### config.mk
export PLATFORM = ihp-sg13g2
export DESIGN_NAME = seg7_scan_driver
export DESIGN_NICKNAME = d
export VERILOG_FILES = /design/src/rtl/seg7_scan_driver.sv
export SDC_FILE = /design/constraint.sdc
export NUM_CORES = 1
export LEC_CHECK = 0
export CAP_MARGIN = 10
export CORE_MARGIN = 35
export CORE_UTILIZATION = 45
export CTS_CLUSTER_SIZE = 4
export DETAILED_ROUTE_END_ITERATION = 16
export DONT_BUFFER_PORTS = 1
export GPL_TIMING_DRIVEN = 0
export PLACE_DENSITY_LB_ADDON = 0.15
export RECOVER_POWER = 100
export SYNTH_ARGS = -nofsm -noshare
export SYNTH_HDL_FRONTEND = slang
export SYNTH_SLANG_ARGS = --single-unit
### constraint.sdc
create_clock -name clk -period 2.55 [get_ports clk]
set_clock_uncertainty 0.05 [all_clocks]
set_input_delay 0.255 -clock clk [delete_from_list [all_inputs] [get_ports clk]]
set_output_delay 0.255 -clock clk [all_outputs]
set_load 0.02 [all_outputs]
### src/rtl/seg7_scan_driver.sv
// seg7_scan_driver
// Two-digit, common-anode, active-low 7-segment driver.
// ASCII hex characters shift into a two-nibble buffer. The newest character
// becomes the low digit. The digit picked by sel is shown on seg/an. Every
// change of sel blanks both anodes for BLANK_CYCLES clocks to stop ghosting.
module seg7_scan_driver #(
  parameter int unsigned BLANK_CYCLES = 1000  // legal range 1..65535
) (
  input  logic       clk,
  input  logic       rst,       // synchronous, active-low
  input  logic       sel,       // 0 = low digit, 1 = high digit
  input  logic [7:0] rx_data,
  input  logic       rx_valid,
  output logic [6:0] seg,       // {g,f,e,d,c,b,a}, active-low
  output logic [1:0] an,        // active-low; an[0] = low digit
  output logic       err
);

  typedef enum logic {
    BLANK = 1'b0,
    SHOW  = 1'b1
  } state_t;

  localparam logic [15:0] CNT_LAST = 16'(BLANK_CYCLES - 1);

  state_t      state_reg, state_next;
  logic [15:0] cnt_reg, cnt_next;
  logic [7:0]  disp_reg;
  logic        sel_q;
  logic        sel_edge;
  logic        is_hex;
  logic [3:0]  rx_nib;
  logic [6:0]  seg_next;
  logic [1:0]  an_next;
  logic        show_next;

  // Decode one nibble to active-low segments {g,f,e,d,c,b,a}.
  function automatic logic [6:0] dec7(input logic [3:0] n);
    case (n)
      4'h0: dec7 = 7'h40;
      4'h1: dec7 = 7'h79;
      4'h2: dec7 = 7'h24;
      4'h3: dec7 = 7'h30;
      4'h4: dec7 = 7'h19;
      4'h5: dec7 = 7'h12;
      4'h6: dec7 = 7'h02;
      4'h7: dec7 = 7'h78;
      4'h8: dec7 = 7'h00;
      4'h9: dec7 = 7'h10;
      4'hA: dec7 = 7'h08;
      4'hB: dec7 = 7'h03;
      4'hC: dec7 = 7'h46;
      4'hD: dec7 = 7'h21;
      4'hE: dec7 = 7'h06;
      default: dec7 = 7'h0E;
    endcase
  endfunction

  // sel already comes from this clock domain, so a single delay stage detects its edges.
  assign sel_edge = sel ^ sel_q;

  // Map an ASCII character to a nibble. Upper-case and lower-case A-F both count as hex.
  always_comb begin
    is_hex = 1'b1;
    rx_nib = 4'h0;
    if (rx_data >= 8'h30 && rx_data <= 8'h39) begin
      rx_nib = rx_data[3:0];
    end else if ((rx_data >= 8'h41 && rx_data <= 8'h46) ||
                 (rx_data >= 8'h61 && rx_data <= 8'h66)) begin
      rx_nib = rx_data[3:0] + 4'd9;
    end else begin
      is_hex = 1'b0;
    end
  end

  // Buffer shift, sel delay, and a one-cycle error pulse for a rejected character.
  always_ff @(posedge clk) begin
    if (!rst) begin
      disp_reg <= 8'h00;
      sel_q    <= 1'b0;
      err      <= 1'b0;
    end else begin
      sel_q <= sel;
      err   <= rx_valid && !is_hex;
      if (rx_valid && is_hex) begin
        disp_reg <= {disp_reg[3:0], rx_nib};
      end
    end
  end

  // FSM state register, together with its blank-time counter.
  always_ff @(posedge clk) begin
    if (!rst) begin
      state_reg <= BLANK;
      cnt_reg   <= 16'd0;
    end else begin
      state_reg <= state_next;
      cnt_reg   <= cnt_next;
    end
  end

  // Next state. A sel edge restarts the full blank time from any state.
  // cnt stops advancing on leaving BLANK, so it can never wrap.
  always_comb begin
    state_next = state_reg;
    cnt_next   = cnt_reg;
    if (sel_edge) begin
      state_next = BLANK;
      cnt_next   = 16'd0;
    end else if (state_reg == BLANK) begin
      cnt_next = cnt_reg + 16'd1;
      if (cnt_reg == CNT_LAST) begin
        state_next = SHOW;
      end
    end
  end

  // The outputs are computed from the next state, so the registered pins change
  // on the same edge as the state. Blank then lasts exactly BLANK_CYCLES clocks.
  assign show_next = (state_next == SHOW);

  always_comb begin
    seg_next = 7'h7F;
    if (show_next) begin
      seg_next = dec7(sel ? disp_reg[7:4] : disp_reg[3:0]);
    end
  end

  // One anode per digit. A digit's anode is low only while showing with sel pointing at it.
  for (genvar gi = 0; gi < 2; gi++) begin : g_an
    assign an_next[gi] = ~(show_next && (sel == 1'(gi)));
  end

  // Registered pin drivers.
  always_ff @(posedge clk) begin
    if (!rst) begin
      an  <= 2'b11;
      seg <= 7'h7F;
    end else begin
      an  <= an_next;
      seg <= seg_next;
    end
  end

endmodule
# Word level (Yosys, flattened, before mapping)
# Memories as Yosys holds them, arrays and structs flattened. A register that Yosys moved wholly into a read port is not among the register bits.
# Index checks and enable logic that the tools add are counted.
classes:
  n_reduce_logical: 12
  n_eq_ne: 1
  bitwise_logic: 5
  addsub: 2
  order_cmp: 6
  mux: 8
op_table:
  columns: ["operator", "count"]
  rows:
  - ["16-bit by 1-bit adder with 16-bit output, second input constant", 1]
  - ["16-bit by 10-bit == test with 1-bit output, second input constant", 1]
  - ["8-bit by 7-bit >= comparator with 1-bit output, second input constant", 2]
  - ["8-bit by 7-bit <= comparator with 1-bit output, second input constant", 2]
  - ["4-bit two-way mux", 3]
  - ["8-bit by 6-bit >= comparator with 1-bit output, second input constant", 1]
  - ["8-bit by 6-bit <= comparator with 1-bit output, second input constant", 1]
  - ["1-bit logical AND", 7]
  - ["1-bit two-way mux", 5]
  - ["4-bit adder, second input constant", 1]
  - ["1-bit NOT", 4]
  - ["1-bit zero test", 2]
  - ["2-bit AND reduction", 1]
  - ["2-bit OR reduction", 1]
  - ["1-bit logical OR", 1]
  - ["1-bit XOR", 1]
totals:
  memories: 1
  reg_bits: 29
  output_inout_bits: 10
  wordCells: 41
  mem_bits_ro: 112
mem_list:
  columns: ["name", "words", "width", "rd", "rd_ports_with_merged_regs", "write_ports", "line", "rtl"]
  rows:
  - ["(no name shown)", 16, 7, 1, 1, 0, "39", "case (n)"]

# Depth between registers and ports, before layout
# Gate-level depths: netlist of the first run.
logic_depth:
  depth_word: 7
  ltp_mapped: 7

# Worst setup path after synthesis of the first run
# OpenSTA, ideal clock, no wires.
synth_path:
  kind: "input to register"
  start: "in sel"
  end: "reg seg[5]"
  arrival_time_ns: 0.936
  setup_slack_ns: 1.434
  setup_ns: 0.130
  path_stages: 7
  cell_sequence: "buf_2 > mux2_1 > buf_2 > nor2_1 > nor2_1 > o21ai_1 > nand3_1"
synth_between:
  elab_chain_len: 4
synth_lines:
  columns: ["item", "line", "rtl"]
  rows:
  - ["from (decl)", "11", "input logic sel,"]
  - ["1-bit XOR", "60", "assign sel_edge = sel ^ sel_q;"]
  - ["1-bit two-way mux", "107", "if (sel_edge) begin"]
  - ["2-bit AND reduction (no source line)", null, null]
  - ["1-bit zero test (no source line)", null, null]
  - ["to (decl)", "14", "output logic [6:0] seg,"]
# Several ways; a longest one is shown, not always the timed one.
# A chain may end at the register's enable or synchronous reset.

# Final worst setup path of the first run
layout_path:
  start: "reg cnt_reg[0]"
  end: "reg cnt_reg[14]"
layout_between:
  elab_chain_len: 1
layout_lines:
  columns: ["item", "line", "rtl"]
  rows:
  - ["from (decl)", "27", "logic [15:0] cnt_reg, cnt_next;"]
  - ["from (signal assigned)", "98", "cnt_reg <= cnt_next;"]
  - ["16-bit by 1-bit adder with 16-bit output", "111", "cnt_next = cnt_reg + 16'd1;"]
# No other way between the ends.

==> impl_metrics.tcl, run 1 <==
set metrics [dict create \
    outcome "finished, final reports clean" \
    tap_cells 0 \
    drt.antenna.violating_nets 0 \
    wl_per_cell_um 18.59 \
    cp_max_fo 8 \
    cpMostUsedCell "buf_1" \
    path_cells "nor2b_1 > nand4_1 > buf_1 > buf_1 > nor4_1 > xnor2_1 > nor2_1" \
    syn_avg_cell_area_um2 16.94 \
    wirelength_mm 4.852 \
    place_hpwl_mm 3.813 \
    hold_violations 0 \
    grt_pass1_vias 1460 \
    slowest_stage "nor2b_1" \
    cp_top_family "simple AND/OR/NAND/NOR gates" \
    crit_required_ns 2.60 \
    critical_path_class "reg2reg" \
    fin_area_um2 3897 \
    groute.usage.overall_pct 2.904 \
    synth.distinct_cells 33 \
    final_cell_mix "dfrbpq_1, tiehi, nor2_1" \
    postCtsSetupBuffers 0 \
    final_max_slew_viol_count 0 \
    antenna_found_initial 0 \
    area_delta_synth_final_pct 11.70 \
    htree_num_levels 3 \
    grt_max_degree 9 \
    start_kind "flip-flop" \
    drtIter0Drc 112 \
    fp.dieArea_um2 24980 \
    tns_ns 0 \
    cts_hold_buf 0 \
    die_x_um 158.1 \
    io_pins 22 \
    placed_cell_area_um2 3794 \
    tightest_slew_ns 0.2807 \
    dp.cells 248 \
    coreArea_um2 7305 \
    yosys_warnings 1 \
    diodes 0 \
    initial_core_util_pct 47.76 \
    hold_ws_ns 0.06659 \
    maxCapViolations 0 \
    period_share_pct 57.00 \
    overflow 0 \
    cts_root_buf "buf_4" \
    fmax_ghz 0.6880 \
    largest_reg_flops 16 \
    final_cells 261 \
    cp-end-kind "flip-flop" \
    route.vias.total 1406 \
    power.total_mw 1.046 \
    slew_headroom_pct 88.81 \
    path_buf_inv 2 \
    layout-drive-gt1-share_pct 5.747 \
    rsz0062_at_grt "false" \
    clkSinkCount 36 \
    fin_util_pct 53.35 \
    drc_errors 0 \
    syn_inst 206 \
    powerDensity_nw_per_um2 268.4 \
    clock_latency_ns 0.22 \
    cts_buffers 9 \
    pre_cts_slack_ns 1.117 \
    worst_slack_ns 1.097 \
    syn-cell-area_um2 3489 \
    ys_seq_area_share_pct 50.55 \
    port_buffers 0 \
    die_height_um 158.1 \
    grt_pass1_wl_mm 8.107 \
    ir_drop_uv 1468 \
    synth_seq_cells 36 \
    dr.pass1.iters 4 \
    cts_resized 0 \
    leakagePower_nw 223.9 \
    cp.arrival_ns 1.51 \
    path_clk_slew_ns 0.04 \
    hold_class "in2reg" \
    gp_congestion 0.4982 \
    num-nets-final 271 \
    critPathMaxStageDelay_ns 0.24 \
    min_period_ns 1.453 \
    vias_per_cell 5.387 \
    cts_tree "done" \
    finalSetupViolations 0 \
    yosys_most_used_dff "dfrbpq_1" \
    cts_buffer_depth 2 \
    drv_fanout 0 \
    fp-row-count 22 \
]
-- cell families (layout without fill, tap and decap cells) --
| logic type | Yosys count | count (layout) | synth area share (%) |
|---|---|---|---|
| multiplexers | 8 | 8 | 4.160 |
| AO/OA/AOI/OAI | 22 | 22 | 6.444 |
| XOR/XNOR | 16 | 16 | 6.657 |
| buffers and inverters | 16 | 36 | 4.368 |
| flip-flops | 36 | 36 | 50.55 |
| AND/OR/NAND/NOR | 107 | 107 | 27.61 |
| other | 1 | 36 | 0.2080 |
-- synth_stat cells (4+ instances only) --
library cell | number | area (µm²)
dfrbpq_1 | 36 | 1764
nor2_1 | 28 | 203.2
nor3_1 | 14 | 127.0
nand2_1 | 12 | 87.09
xnor2_1 | 12 | 174.2
nand3_1 | 11 | 99.79
o21ai_1 | 11 | 99.79
and2_1 | 9 | 81.65
nor2b_1 | 9 | 81.65
mux2_1 | 8 | 145.2
inv_1 | 7 | 38.10
buf_2 | 5 | 45.36
nand2b_1 | 5 | 45.36
a22oi_1 | 4 | 43.39
nor4_1 | 4 | 43.55
xor2_1 | 4 | 58.06
-- report_power, final --
group | switching, mW | internal, mW
combinational | 0.0215 | 0.0141
clock | 0.125 | 0.134
sequential | 0.00289 | 0.748
-- final cells by class --
type                       count  area [µm²]
buffer                         9       94.35
inverter                       7       38.10
clock inverter                 4       21.77
clock buffer                   9       130.6
timing repair buffer           7       50.80
multi-input combinational    153        1537
sequential                    36        1764
tie                           36       261.3
fill                         428        3407
-- per-layer routing --
metal | global-route usage, % | wire length, µm | vias up
Metal1 | - | - | 800
Metal2 | 6.586 | 2426 | 594
Metal3 | 5.163 | 2379 | 12
Metal4 | 0 | 46 | 0
Metal5 | 0 | 0 | -
-- worst paths after layout --
path                   start     endpoint  slack, ns  cells past startpoint
setup / recovery  cnt_reg[0]  cnt_reg[14]       1.10                      7
hold / removal           rst  disp_reg[6]       0.07                      1
setup reg to reg  cnt_reg[0]  cnt_reg[14]       1.10                      7
hold reg to reg        sel_q        an[1]       0.24                      1
Note: power is estimated with default switching activity, not from simulation.
==> inputs of run 2 (changes only) <==
Clock period 2.55 ns to 1.3 ns, I/O delays scaled along.
==> impl_metrics.tcl, run 2 (synthesized netlist as in run 1, its figures left out) <==
set metrics [dict create \
    final_cells 267 \
    cts_buffer_depth 2 \
    wl_per_cell_um 18.81 \
    regArea_um2 1764 \
    htree_num_levels 3 \
    slew_headroom_pct 88.43 \
    tap_cells 0 \
    clock_latency_ns 0.22 \
    fp.dieArea_um2 24980 \
    path_buf_inv 2 \
    critical_path_class "in2reg" \
    grt_pass1_vias 1483 \
    grt_pass1_wl_mm 8.352 \
    hold_violations 0 \
    critPathMaxStageDelay_ns 0.28 \
    nFillCells 420 \
    diodes 0 \
    start_kind "input pin" \
    slowest_stage "nor4_1" \
    rsz0062_at_grt "false" \
    finalSetupViolations 0 \
    path_clk_slew_ns 0.04 \
    power.total_mw 2.061 \
    cp_max_fo 8 \
    final_max_slew_viol_count 0 \
    dp.cells 248 \
    io_pins 22 \
    min_period_ns 1.216 \
    cp-end-kind "flip-flop" \
    holdPathStages 2 \
    gp_congestion 0.4982 \
    overflow 0 \
    powerDensity_nw_per_um2 515.0 \
    initial_core_util_pct 47.76 \
    path_cells "nand2b_1 > nor4_1 > o21ai_1 > dlygate4sd2_1 > buf_1 > mux2_1 > and2_1" \
    leakagePower_nw 219.7 \
    final_cell_mix "dfrbpq_1, tiehi, nor2_1" \
    cp.arrival_ns 1.27 \
    place_hpwl_mm 3.813 \
    crit_required_ns 1.36 \
    hold_start "rst" \
    r2r-end "seg[1]" \
    cts_buffers 9 \
    antenna_found_initial 0 \
    area_delta_synth_final_pct 14.72 \
    outcome "finished, final reports clean" \
    multi_input_area_um2 1566 \
    vias_per_cell 5.303 \
    die_height_um 158.1 \
    period_share_pct 93.53 \
    tightest_slew_ns 0.2901 \
    fin_util_pct 54.79 \
    coreArea_um2 7305 \
    reg2regPathDepth 6 \
    num-nets-final 277 \
    hold_class "in2reg" \
    maxCapViolations 0 \
    cp_top_family "simple AND/OR/NAND/NOR gates" \
    layout-drive-gt1-share_pct 8.240 \
    dr.pass1.iters 4 \
    fp-row-count 22 \
    ir_drop_uv 3359 \
    groute.usage.overall_pct 2.984 \
    reg2reg_slack_ns 0.10 \
    drc_errors 0 \
    die_x_um 158.1 \
    fmax_ghz 0.8224 \
    min_to "disp_reg[0]" \
    drt.antenna.violating_nets 0 \
    cts_root_buf "buf_4" \
    wirelength_mm 5.022 \
    port_buffers 0 \
    grt_max_degree 9 \
    route.vias.total 1416 \
    clkSinkCount 36 \
    drtIter0Drc 102 \
    drv_fanout 0 \
    reg2reg_from "cnt_reg[7]" \
    wl_metal4_um 49 \
    dr_wl_metal3_mm 2.395 \
    cp-startpoint "rx_data[7]" \
    largest_reg_flops 16 \
    cts_tree "done" \
    drt-metal2-wl_mm 2.577 \
]
## run 2: cell types whose count changed in the layout (fill, tap and decap cells not counted), sizes merged
| cell | previous run | this run |
|---|---|---|
| dlygate4sd3 | 0 | 3 |
| buf | 24 | 27 |
## run 2: worst max path at each step
stage / endpoint / slack, ns / cells past startpoint
floorplan: seg[0] / 0.25 / 6
global placement: seg[1] / 0.10 / 5
detailed placement: seg[5] / -0.008 / 9
CTS: cnt_reg[8] / 0.05 / 7
global route: cnt_reg[8] / 0.002 / 7
finish: disp_reg[6] / 0.08 / 7
## run 2: final cells by class
cell class	instances	area share, %
sequential	36	44.06
buffer	9	2.448
multi-input combinational	153	39.12
inverter	7	0.9519
clock buffer	9	3.264
timing repair buffer	13	3.082
clock inverter	4	0.5440
tie	36	6.528
## run 2: routing by layer
layer | up-vias | global-route usage (%) | part of all wire (%)
Metal5 | - | 0 | 0
Metal4 | 0 | 0 | 0.98
Metal3 | 14 | 5.249 | 48
Metal2 | 590 | 6.839 | 51
Metal1 | 812 | - | -
## run 2: where the power goes
part	switching, mW	total [mW]	internal (mW)
Sequential	0.00575	1.47	1.47
Combinational	0.0449	0.0789	0.0339
Clock	0.247	0.509	0.262
Total	0.297	2.06	1.76
## run 2: worst register-to-register path, delay by kind of cell (launching register included)
| kind | cells | stage delay, ns |
|---|---|---|
| and+or+nand+nor | 4 | 0.55 |
| DFF | 1 | 0.23 |
| AOI/OAI and AO/OA | 1 | 0.15 |
| buffers and inverters | 1 | 0.09 |
## run 2: stage by stage
step | setup WS (ns) | setup TNS, ns | area (µm²) | hold slack (ns)
after global placement | 0.1022 | 0 | 3743 | 0.1730
after floorplan | 0.2524 | 0 | 3743 | 0.1607
after CTS | 0.05439 | 0 | 4003 | 0.006087
after detailed placement | -0.007888 | -0.007888 | 3794 | 0.1740
after global routing | 0.002077 | 0 | 4003 | 0.01445
final | 0.08405 | 0 | 4003 | 0.007891
## run 2: timing repair
item | 4_1_cts | 5_1_grt
hold endpoints to repair | 8 | 0
setup buffers | 1 | 2
resized for setup | 0 | 2
endpoints found under the setup margin | 2 | 11
hold buffers | 3 | 0
pin swaps | 0 | 2
